[src/rtl/sc_leveltimer.sv]
// ============================================================================
// Module      : sc_leveltimer
// Description : Programmable period timer with a one-cycle expiry tick and a
//               saturating level count for the game state machine.
//               Optional macro SC_LEVELTIMER_PRESCALER_EN adds a
//               divide-by-PRESCALE_DIV prescaler on the count unit.
// Revision    : 1.0 - initial release
// ============================================================================
`default_nettype none

module sc_leveltimer #(
    parameter int PERIOD_WIDTH = 32,
    parameter int LEVEL_WIDTH  = 8,
    parameter int LEVEL_MAX    = 59,
    parameter int PRESCALE_DIV = 50
) (
    input  logic                    SC_LEVELTIMER_CLOCK_50,
    input  logic                    SC_LEVELTIMER_RESET_InLow,
    input  logic                    SC_LEVELTIMER_START_InLow,
    input  logic [PERIOD_WIDTH-1:0] SC_LEVELTIMER_PERIOD_InBUS,
    input  logic                    SC_LEVELTIMER_LOAD_InHigh,
    input  logic                    SC_LEVELTIMER_PAUSE_InHigh,
    output logic                    SC_LEVELTIMER_TICK_OutHigh,
    output logic [LEVEL_WIDTH-1:0]  SC_LEVELTIMER_LEVEL_OutBUS,
    output logic                    SC_LEVELTIMER_LEVELMAX_OutHigh,
    output logic                    SC_LEVELTIMER_RUNNING_OutHigh
);

    typedef enum logic [1:0] {
        S_IDLE  = 2'd0,
        S_RUN   = 2'd1,
        S_PAUSE = 2'd2,
        S_DONE  = 2'd3
    } state_t;

    localparam logic [PERIOD_WIDTH-1:0] c_period_one = PERIOD_WIDTH'(1);
    localparam logic [LEVEL_WIDTH-1:0]  c_level_max  = LEVEL_WIDTH'(LEVEL_MAX);

    state_t                  state_q, state_d;
    logic [PERIOD_WIDTH-1:0] period_q, period_d;
    logic [PERIOD_WIDTH-1:0] cnt_q, cnt_d;
    logic [LEVEL_WIDTH-1:0]  level_q, level_d;
    logic                    tick_q, tick_d;
    logic                    levelmax_q, levelmax_d;
    logic                    running_q, running_d;
    logic                    start_prev_q;

    logic                    w_start;
    logic [PERIOD_WIDTH-1:0] w_period_in;
    logic [LEVEL_WIDTH-1:0]  w_level_inc;
    logic                    w_unit_en;

`ifdef SC_LEVELTIMER_PRESCALER_EN
    localparam int PS_W = (PRESCALE_DIV > 1) ? $clog2(PRESCALE_DIV) : 1;
    localparam logic [PS_W-1:0] c_ps_last = PS_W'(PRESCALE_DIV - 1);

    logic [PS_W-1:0] ps_q, ps_d;

    assign w_unit_en = (ps_q == c_ps_last);
`else
    assign w_unit_en = 1'b1;
`endif

    assign w_start     = start_prev_q & ~SC_LEVELTIMER_START_InLow;
    // A zero period would never expire, so it is promoted to one count unit.
    assign w_period_in = (SC_LEVELTIMER_PERIOD_InBUS == '0) ? c_period_one
                                                            : SC_LEVELTIMER_PERIOD_InBUS;
    assign w_level_inc = level_q + LEVEL_WIDTH'(1);

    always_comb begin
        state_d    = state_q;
        period_d   = period_q;
        cnt_d      = cnt_q;
        level_d    = level_q;
        levelmax_d = levelmax_q;
        tick_d     = 1'b0;
`ifdef SC_LEVELTIMER_PRESCALER_EN
        ps_d       = ps_q;
`endif
        if (w_start) begin
            period_d   = w_period_in;
            cnt_d      = w_period_in - c_period_one;
            level_d    = '0;
            levelmax_d = 1'b0;
            state_d    = S_RUN;
`ifdef SC_LEVELTIMER_PRESCALER_EN
            ps_d       = '0;
`endif
        end else begin
            case (state_q)
                S_RUN, S_PAUSE: begin
                    if (SC_LEVELTIMER_LOAD_InHigh) begin
                        period_d = w_period_in;
                        cnt_d    = w_period_in - c_period_one;
`ifdef SC_LEVELTIMER_PRESCALER_EN
                        ps_d     = '0;
`endif
                    end else if (SC_LEVELTIMER_PAUSE_InHigh) begin
                        state_d = S_PAUSE;
                    end else begin
                        // Leaving PAUSE counts on the same edge, so the
                        // freeze lasts exactly as long as PAUSE is high.
                        state_d = S_RUN;
`ifdef SC_LEVELTIMER_PRESCALER_EN
                        ps_d    = w_unit_en ? '0 : ps_q + PS_W'(1);
`endif
                        if (w_unit_en) begin
                            if (cnt_q == '0) begin
                                tick_d  = 1'b1;
                                cnt_d   = period_q - c_period_one;
                                level_d = w_level_inc;
                                if (w_level_inc == c_level_max) begin
                                    state_d    = S_DONE;
                                    levelmax_d = 1'b1;
                                end
                            end else begin
                                cnt_d = cnt_q - c_period_one;
                            end
                        end
                    end
                end
                default: ;
            endcase
        end
        running_d = (state_d == S_RUN);
    end

    always_ff @(posedge SC_LEVELTIMER_CLOCK_50 or negedge SC_LEVELTIMER_RESET_InLow) begin
        if (!SC_LEVELTIMER_RESET_InLow) begin
            state_q      <= S_IDLE;
            period_q     <= '0;
            cnt_q        <= '0;
            level_q      <= '0;
            tick_q       <= 1'b0;
            levelmax_q   <= 1'b0;
            running_q    <= 1'b0;
            start_prev_q <= 1'b1;
        end else begin
            state_q      <= state_d;
            period_q     <= period_d;
            cnt_q        <= cnt_d;
            level_q      <= level_d;
            tick_q       <= tick_d;
            levelmax_q   <= levelmax_d;
            running_q    <= running_d;
            start_prev_q <= SC_LEVELTIMER_START_InLow;
        end
    end

`ifdef SC_LEVELTIMER_PRESCALER_EN
    always_ff @(posedge SC_LEVELTIMER_CLOCK_50 or negedge SC_LEVELTIMER_RESET_InLow) begin
        if (!SC_LEVELTIMER_RESET_InLow) begin
            ps_q <= '0;
        end else begin
            ps_q <= ps_d;
        end
    end
`endif

    assign SC_LEVELTIMER_TICK_OutHigh     = tick_q;
    assign SC_LEVELTIMER_LEVEL_OutBUS     = level_q;
    assign SC_LEVELTIMER_LEVELMAX_OutHigh = levelmax_q;
    assign SC_LEVELTIMER_RUNNING_OutHigh  = running_q;

endmodule

`default_nettype wire
[config.mk]
export PLATFORM = asap7
export DESIGN_NAME = sc_leveltimer
export DESIGN_NICKNAME = d
export VERILOG_FILES = /design/src/rtl/sc_leveltimer.sv
export SDC_FILE = /design/constraint.sdc
export NUM_CORES = 1
export LEC_CHECK = 0
export BUFFER_PORTS_ARGS = -buffer_cell BUFx2_ASAP7_75t_R
export CAP_MARGIN = 20
export CORE_UTILIZATION = 40
export CORNER = TC
export CTS_CLUSTER_SIZE = 40
export DETAILED_ROUTE_END_ITERATION = 6
export HOLD_SLACK_MARGIN = 5.0
export PLACE_DENSITY_LB_ADDON = 0.25
export SYNTH_ARGS = -nofsm -noshare
export SYNTH_HDL_FRONTEND = slang
export SYNTH_SLANG_ARGS = --single-unit
[constraint.sdc]
# times in ps, capacitances in fF
create_clock -name SC_LEVELTIMER_CLOCK_50 -period 1130 [get_ports SC_LEVELTIMER_CLOCK_50]
set_input_delay 56.5 -clock SC_LEVELTIMER_CLOCK_50 [delete_from_list [all_inputs] [get_ports SC_LEVELTIMER_CLOCK_50]]
set_output_delay 56.5 -clock SC_LEVELTIMER_CLOCK_50 [all_outputs]
set_load 2 [all_outputs]
==> results of run 1 <==
cells in the mapped netlist, drive strengths merged:
cell       number  share of area
AND2           28          0.030
AND3           26          0.028
AND4           21          0.027
AND5            5          0.012
AO21           48          0.052
AO22            1         0.0016
AO221           3         0.0054
AO222           1         0.0022
AO31            1         0.0029
AO32           11          0.016
AO33            1         0.0018
AOI21          12          0.017
AOI211          4         0.0087
AOI22           5         0.0091
BUF            23          0.023
DFFASRHQN      78           0.37
INV            30          0.016
NAND2          22          0.024
NAND3           3         0.0076
NOR2           44          0.049
NOR3            3         0.0060
OA21           50          0.063
OA211           7          0.010
OA222           7          0.015
OAI21          30          0.043
OR2            14          0.015
OR3            31          0.034
OR4            15          0.019
OR5             6         0.0087
TIEHI           1        0.00054
XNOR2          35          0.070
XOR2            6          0.012
metrics by stage:
step / instance area [um^2] / total power (uW) / std cells / util
2_1_floorplan: 83.8 / 248 / 649 / -
6_report: 90.5 / 325 / 797 / 0.456
4_1_cts: 90.5 / 325 / 797 / 0.456
3_5_place_dp: 88.7 / 269 / 780 / 0.446
3_3_place_gp: 88.7 / 268 / 780 / 0.446
5_1_grt: 90.5 / 336 / 797 / 0.456
flip-flops by register name, indices dropped and copies added, names as in the netlist:
| name | flops |
|---|---|
| cnt_q | 32 |
| period_q | 32 |
| SC_LEVELTIMER_LEVEL_OutBUS | 8 |
| state_q | 2 |
| SC_LEVELTIMER_LEVELMAX_OutHigh | 1 |
| SC_LEVELTIMER_RUNNING_OutHigh | 1 |
| SC_LEVELTIMER_TICK_OutHigh | 1 |
| start_prev_q | 1 |
routing by layer:
layer	GRT usage	up-vias
M1	-	2232
M4	0.0193	66
M6	0	0
M5	0.0298	0
M2	0.212	3551
M3	0.175	366
M7	0	-
path summary, 6_finish.rpt:
path,start,to,cells past startpoint
min in group asynchronous,SC_LEVELTIMER_RESET_InLow,period_q[7],1
hold reg to reg,cnt_q[6],cnt_q[6],1
setup reg to reg,start_prev_q,cnt_q[23],6
max in group asynchronous,SC_LEVELTIMER_RESET_InLow,start_prev_q,2
hold / removal,SC_LEVELTIMER_START_InLow,start_prev_q,2
setup / recovery,start_prev_q,cnt_q[23],6
worst max-delay path, stage by stage, from the launching register on:
cell	delay (ps)
DFFASRHQNx1	66
OR2x2	44
NAND2x1	92
AND2x2	58
BUFx3	68
AO33x2	73
AOI211x1	14
power groups by stage:
stage	Sequential (uW)	Clock [uW]	Combinational, uW
after floorplan	134	0	114
after global placement	140	0	128
after detailed placement	140	0	129
after CTS	138	57.3	130
after global routing	140	59.9	137
final	138	55.9	131
cell families (layout without fill, tap and decap cells):
logic type | Yosys count | in the layout | synth area share
other | 1 | 78 | 0.000544
DFF | 78 | 78 | 0.368
buffers and inverters | 53 | 97 | 0.0395
and+or+nand+nor | 218 | 218 | 0.260
AOI/OAI and AO/OA | 181 | 181 | 0.250
xor gates and xnor gates | 41 | 41 | 0.0825
layout make-up:
type                    instances  share of cell area
inverters                      30              0.0145
flip-flops and latches         78               0.327
clock buffers                  14              0.0182
multi-input cells             440               0.526
well taps                     104              0.0335
clock inverters                 2             0.00161
tie cells                      78              0.0377
repair buffers                 51              0.0415
==> results.cfg, run 1 <==
[worst_setup_path]
worstPathArrival_ps = 552
critPathKind = register to register
setup.worst_path.end_class = register
crit_required_ps = 1185
worst_setup_path_start_kind = register
reg2reg_slack_ps = 632
cp_max_fo = 65

[drt]
wl_um = 1890
route.detailed.drc = 0
drtIter0Drc = 146
wl_m4_um = 156
viasPerCell = 7.80
dr_wl_m3_um = 920
post_drt_wl_per_cell_um = 2.38
drtAntennaViolNets = 0
vias = 6215
first_pass_iters = 4
wl_m2_um = 752
routed.top_layer = M5

[floorplanning]
coreArea_um2 = 199
ios = 48
dieArea_um2 = 262
die_h_um = 16.2
rows = 52
initial_core_util = 0.405
die_w_um = 16.2

[clock_tree]
cts_max_level = 3
cts_made_buffers = 9
cts_buffer_depth = 2
cts_root_buf = BUFx4
postCtsHoldBufs = 1
clk_latency_ps = 65
cts_sinks = 78
cts_resized = 0
tritoncts = done
clkTransAtPathRegs_ps = 24
cts_setup_buffers = 0

[flow_run]
drv_cap = 0

[sta]
final_hold_viol_count = 0
fin_crit_sh = 0.441
finalSetupViolCount = 0
fmax_mhz = 2010
maxSlewViolCount = 0
worst_slack_ps = 632
tightestPinTransition_ps = 280
whs_ps = 11.2
rsz0062_at_grt = false
finClkSkew_ps = 4.14
finalCriticalPeriod_ps = 498
relSlewSlack = 0.124
tns_ps = 0

[finish]
fillers = 977
layout_common_cells = DFFASRHQNx1 (78), TIEHIx1 (78), OA21x2 (50), BUFx2 (50), AO21x1 (48)
nets = 725
n_antenna_cell = 0
drive_above_1_share = 0.319
layout-area-overhead-vs-synth_pct = 12.5
multi_input_area_um2 = 47.7
seq_area_um2 = 29.6

[grt]
grt_use_total = 0.0891
grt_max_degree = 66
overflow = 0
grt_pass1_vias = 5750
grt_pass1_wl_um = 2980

[power_and_ir_drop]
p_int_uw = 202
leakagePower_uw = 0.0596
pwr-share-seq = 0.425
power.switching_uw = 122
pwr-share-clk = 0.172
powerDensity_nw_per_um2 = 3580
swShare = 0.376
pwr-share-comb = 0.402
peakVddDrop_uv = 825

[placement]
dp_slack_ps = 652
port-buffer-count = 47
gp_congestion = 0.586
hpwl_um = 1360

[yosys]
syn-cell-area_um2 = 80.5
yosys_warnings = 1
ys_seq_area_frac = 0.368
synth_area_per_cell_um2 = 0.141
synth.ff_latch_count = 78
synth_cell_types = 40
netlist_instances = 572

[hold_path]
min_path_type = primary input to register

[run_status]
status = finished clean
Note: power is estimated with default switching activity, not from simulation.
==> inputs of run 2 (changes only) <==
--- a/config.mk
+++ b/config.mk
@@ -5,6 +5,7 @@
 export SDC_FILE = /design/constraint.sdc
 export NUM_CORES = 1
 export LEC_CHECK = 0
+export ABC_AREA = 1
 export BUFFER_PORTS_ARGS = -buffer_cell BUFx2_ASAP7_75t_R
 export CAP_MARGIN = 20
 export CORE_UTILIZATION = 40
==> constraint.sdc (replaced) <==
# times in ps, capacitances in fF
create_clock -name SC_LEVELTIMER_CLOCK_50 -period 520 [get_ports SC_LEVELTIMER_CLOCK_50]
set_input_delay 26 -clock SC_LEVELTIMER_CLOCK_50 [delete_from_list [all_inputs] [get_ports SC_LEVELTIMER_CLOCK_50]]
set_output_delay 26 -clock SC_LEVELTIMER_CLOCK_50 [all_outputs]
set_load 2 [all_outputs]
==> results.cfg, run 2 <==
[yosys]
yosys_warnings = 1
yosysMostFrequentCell = NOR2x1
synth_fa_ha_area_frac = 0
syn-cell-area_um2 = 88.5
synth-compound-area-share = 0.233
synth_cell_types = 37
netlist_instances = 687
synth_area_per_cell_um2 = 0.129
synth-simple-area-share = 0.330
ys_seq_area_frac = 0.334
synth_comb_area_leader = simple AND/OR/NAND/NOR gates
async_flop_share = 1.00
synth.ff_latch_count = 78
ys.flop_type = DFFASRHQNx1
yosys.area.top_type = DFFASRHQNx1
synthTopCellsByCount = NOR2x1 (101), DFFASRHQNx1 (78), INVx1 (66)
synth_xor_area_frac = 0.0436
yosysTopAreaCellShare = 0.334
synth.area.top_cells = DFFASRHQNx1 (33%), NOR2x1 (10%), OAI21x1 (8.2%), AO21x1 (6.3%), NAND2x1 (5.3%)

[grt]
grt_pass1_vias = 5998
grt_pass1_wl_um = 2940
overflow = 0
grt_use_total = 0.0802
grt_max_degree = 42

[floorplanning]
initial_core_util = 0.409
ios = 48
die_h_um = 16.9
die_w_um = 16.9
dieArea_um2 = 285
coreArea_um2 = 217
rows = 54

[sta]
final_hold_viol_count = 0
whs_ps = 3.72
rsz0062_at_grt = false
finalSetupViolCount = 0
fin_crit_sh = 0.906
tightestPinTransition_ps = 188
maxSlewViolCount = 0
finalCriticalPeriod_ps = 471
finClkSkew_ps = 5.12
relSlewSlack = 0.411
tns_ps = 0
fmax_mhz = 2120
worst_slack_ps = 48.9

[worst_setup_path]
critPathKind = register to register
crit_required_ps = 568
path_cells = NAND2x1 > NOR2x1 > NAND2x1 > NOR2x2 > NAND2x2 > BUFx3 > OAI21x1 > NOR2x1 > NAND2x1 > NOR2x1 > AND3x1 > AND3x1 > OAI21x1 > AOI21x1
reg2reg_slack_ps = 49
critical_path_buf_inv_count = 1
worst_setup_path_start_kind = register
critPathMaxStageDelay_ps = 75
setup.worst_path.end_class = register
reg2reg_from = cnt_q[22]
critPathTopFamily = simple AND/OR/NAND/NOR gates
cp_slowest_cell = DFFASRHQNx1
worstPathArrival_ps = 519
r2r_cells = 14
r2r_end = cnt_q[28]
cp_max_fo = 19

[drt]
route.detailed.drc = 0
wl_m4_um = 120
wl_um = 1830
first_pass_iters = 3
vias = 6422
wl_m2_um = 771
routed.top_layer = M5
viasPerCell = 6.51
dr_wl_m3_um = 907
drtIter0Drc = 138
drtAntennaViolNets = 0
post_drt_wl_per_cell_um = 1.86

[clock_tree]
cts_max_level = 3
cts_root_buf = BUFx4
cts_buffer_depth = 2
clkTransAtPathRegs_ps = 28
cts_setup_buffers = 0
cts_made_buffers = 9
clk_latency_ps = 67
cts_sinks = 78
tritoncts = done
cts_resized = 0

[power_and_ir_drop]
power.switching_uw = 445
swShare = 0.466
p_int_uw = 511
pwr-share-clk = 0.120
pwr-share-seq = 0.371
peakVddDrop_uv = 2580
leakagePower_uw = 0.0674
pwr-share-comb = 0.509
powerDensity_nw_per_um2 = 9190

[flow_run]
drv_cap = 0

[finish]
layout_common_cells = BUFx2 (116), NOR2x1 (101), DFFASRHQNx1 (78), TIEHIx1 (78), INVx1 (66)
drive_above_1_share = 0.298
layout-area-overhead-vs-synth_pct = 17.5
n_antenna_cell = 0
final_common_cell = BUFx2
nets = 911

[placement]
port-buffer-count = 47
dp_slack_ps = 48.6
gp_congestion = 0.560
hpwl_um = 1400

[hold_path]
min_path_type = primary input to async pin

[run_status]
status = finished clean
==> run 2: cell types whose count changed in the layout (fill, tap and decap cells not counted), moves of 16 or more <==
cell / delta
NOR2x2: +17
NAND2x2: +16
NOR2x1: +58
BUFx2: +66
OAI21x1: +32
OR3x1: -18
OA21x2: -30
XNOR2x2: -28
INVx1: +36
NAND2x1: +32
==> run 2: logic make-up (layout without fill, tap and decap cells) <==
| family | after synthesis | after routing |
|---|---|---|
| simple gates | 299 | 299 |
| compound gates | 191 | 191 |
| buf+inv | 94 | 209 |
| xor+xnor | 24 | 24 |
| flops | 78 | 78 |
| other cells | 1 | 78 |
==> run 2: metrics by stage <==
| stage | std cells | instance area, um^2 | util | total power (uW) |
|---|---|---|---|---|
| floorplan | 764 | 91.9 | - | 780 |
| global placement | 902 | 97.3 | 0.450 | 837 |
| detailed placement | 902 | 97.3 | 0.450 | 839 |
| CTS | 987 | 104 | 0.480 | 960 |
| global route | 987 | 104 | 0.480 | 995 |
| finish | 987 | 104 | 0.480 | 956 |
==> run 2: power by group through the flow <==
stage	sequential, uW	clock (uW)	combinational (uW)
floorplan	350	0	430
global route	361	122	513
detailed placement	361	0	478
finish	355	115	487
CTS	356	116	488
global placement	361	0	476
==> run 2: per-layer routing <==
layer,vias up,global-route usage
M1,2568,-
M2,3581,0.192
M3,239,0.164
M4,34,0.0192
M5,0,0.0154
M6,0,0
M7,-,0
==> run 2: worst max-delay path by stage <==
| stage | slack (ps) | endpoint | cells past startpoint | start |
|---|---|---|---|---|
| floorplan | 130 | cnt_q[19] | 15 | cnt_q[4] |
| global placement | 56 | cnt_q[30] | 16 | cnt_q[22] |
| detailed placement | 49 | cnt_q[30] | 16 | cnt_q[22] |
| CTS | 50 | cnt_q[30] | 16 | cnt_q[22] |
| global route | 29 | cnt_q[30] | 16 | cnt_q[22] |
| finish | 49 | cnt_q[28] | 14 | cnt_q[22] |
==> run 2: final cells by class <==
type | count | area, um^2
clock buffers | 10 | 1.09
clock inverters | 6 | 0.554
fillers | 1233 | 112
inverters | 69 | 3.06
multi-input cells | 514 | 53.8
flip-flops and latches | 78 | 29.6
well taps | 108 | 3.15
tie cells | 78 | 3.41
repair buffers | 124 | 9.39
==> run 2: repair_timing <==
| action | in CTS | in global routing |
|---|---|---|
| hold buffers | 69 | 0 |
| endpoints found under the hold margin | 74 | 0 |
| endpoints found under the setup margin | 0 | 0 |
==> inputs of run 3 (changes only) <==
==> constraint.sdc (replaced) <==
# times in ps, capacitances in fF
create_clock -name SC_LEVELTIMER_CLOCK_50 -period 490 [get_ports SC_LEVELTIMER_CLOCK_50]
set_input_delay 24.5 -clock SC_LEVELTIMER_CLOCK_50 [delete_from_list [all_inputs] [get_ports SC_LEVELTIMER_CLOCK_50]]
set_output_delay 24.5 -clock SC_LEVELTIMER_CLOCK_50 [all_outputs]
set_load 2 [all_outputs]
==> results.cfg, run 3 (synthesis results as in run 2) <==
[floorplanning]
die_w_um = 16.9
coreArea_um2 = 217
die_h_um = 16.9
rows = 54
initial_core_util = 0.409
dieArea_um2 = 285
ios = 48

[finish]
fillers = 1253
final_common_cell = BUFx2
multi_input_area_um2 = 53.8
nets = 911
layout_common_cells = BUFx2 (116), NOR2x1 (101), DFFASRHQNx1 (78), TIEHIx1 (78), INVx1 (66)
layout-area-overhead-vs-synth_pct = 17.5
seq_area_um2 = 29.6
n_antenna_cell = 0
drive_above_1_share = 0.298

[grt]
overflow = 0
grt_pass1_vias = 6116
grt_use_total = 0.0813
grt_pass1_wl_um = 2970
grt_max_degree = 41

[worst_setup_path]
worstPathArrival_ps = 487
critPathKind = register to register
endpoint = cnt_q[19]
setup.worst_path.end_class = register
r2r_cells = 15
cp_max_fo = 10
r2r_end = cnt_q[19]
reg2reg_from = cnt_q[24]
worst_setup_path_start_kind = register
crit_required_ps = 536
reg2reg_slack_ps = 49
critPathLaunch = cnt_q[24]

[drt]
route.detailed.drc = 0
viasPerCell = 6.55
first_pass_iters = 3
drtAntennaViolNets = 0
wl_um = 1830
post_drt_wl_per_cell_um = 1.85
vias = 6461
drtIter0Drc = 100

[sta]
finClkSkew_ps = 5.01
tns_ps = 0
finalSetupViolCount = 0
fmax_mhz = 2270
relSlewSlack = 0.383
maxSlewViolCount = 0
whs_ps = 3.71
tightestPinTransition_ps = 197
final_hold_viol_count = 0
finalCriticalPeriod_ps = 441
rsz0062_at_grt = false
fin_crit_sh = 0.900

[clock_tree]
cts_made_buffers = 9
cts_root_buf = BUFx4
cts_max_level = 3
clk_latency_ps = 67
cts_resized = 0
postCtsHoldBufs = 69
cts_sinks = 78
cts_buffer_depth = 2
clkTransAtPathRegs_ps = 28
cts_setup_buffers = 0
tritoncts = done

[placement]
gp_congestion = 0.559
hpwl_um = 1390
port-buffer-count = 47

[power_and_ir_drop]
peakVddDrop_uv = 2230
leakagePower_uw = 0.0676
powerDensity_nw_per_um2 = 9760

[run_status]
status = finished clean

[flow_run]
drv_cap = 0

[hold_path]
min_path_type = primary input to async pin
[run 3: critical path, cell delays in order, from the launching register on]
cell         delay (ps)
DFFASRHQNx1          74
NAND2x1              24
NOR2x1               21
NAND2x1              23
NOR2x2               16
NAND2x2              28
BUFx3                39
OAI21x1              26
NOR2x2               32
NAND2x2              15
NOR2x1               17
NAND2x2              22
NOR2x1               21
AND2x2               25
OAI21x1              11
AOI22x1              20
[run 3: per-layer routing]
| metal | global-route usage | vias up | wire length [um] |
|---|---|---|---|
| M4 | 0.0190 | 37 | 136 |
| M6 | 0 | 0 | 0 |
| M2 | 0.198 | 3584 | 761 |
| M7 | 0 | - | 0 |
| M3 | 0.163 | 271 | 893 |
| M1 | - | 2569 | - |
| M5 | 0.0167 | 0 | 35 |
[run 3: worst min path at each step]
stage | from | to | cells after the start
2_1_floorplan | SC_LEVELTIMER_RESET_InLow | start_prev_q | 0
3_3_place_gp | SC_LEVELTIMER_START_InLow | start_prev_q | 1
3_5_place_dp | SC_LEVELTIMER_START_InLow | start_prev_q | 1
4_1_cts | SC_LEVELTIMER_RESET_InLow | period_q[27] | 2
5_1_grt | SC_LEVELTIMER_PERIOD_InBUS[26] | period_q[26] | 4
6_report | SC_LEVELTIMER_RESET_InLow | period_q[27] | 2
[run 3: power by group]
part	internal [uW]	switching, uW
combinational	208	307
clock	46.4	75.9
sequential	287	90.8
[run 3: stage by stage]
stage          instance area [um^2]  total power [uW]  worst slack (ps)  instances  utilization
2_1_floorplan                  91.9               828              99.8        764            -
3_3_place_gp                   97.3               888              59.0        902        0.450
3_5_place_dp                   97.3               890              54.1        902        0.450
4_1_cts                         104              1020              52.1        987        0.480
5_1_grt                         104              1060              31.5        987        0.480
6_report                        104              1010              49.1        987        0.480
[run 3: area by class of cell]
cell class	instances	share of cell area
timing repair buffer	124	0.0903
sequential	78	0.284
clock inverter	6	0.00533
clock buffer	10	0.0105
tap	108	0.0303
multi-input combinational	514	0.517
inverter	69	0.0294
tie	78	0.0328
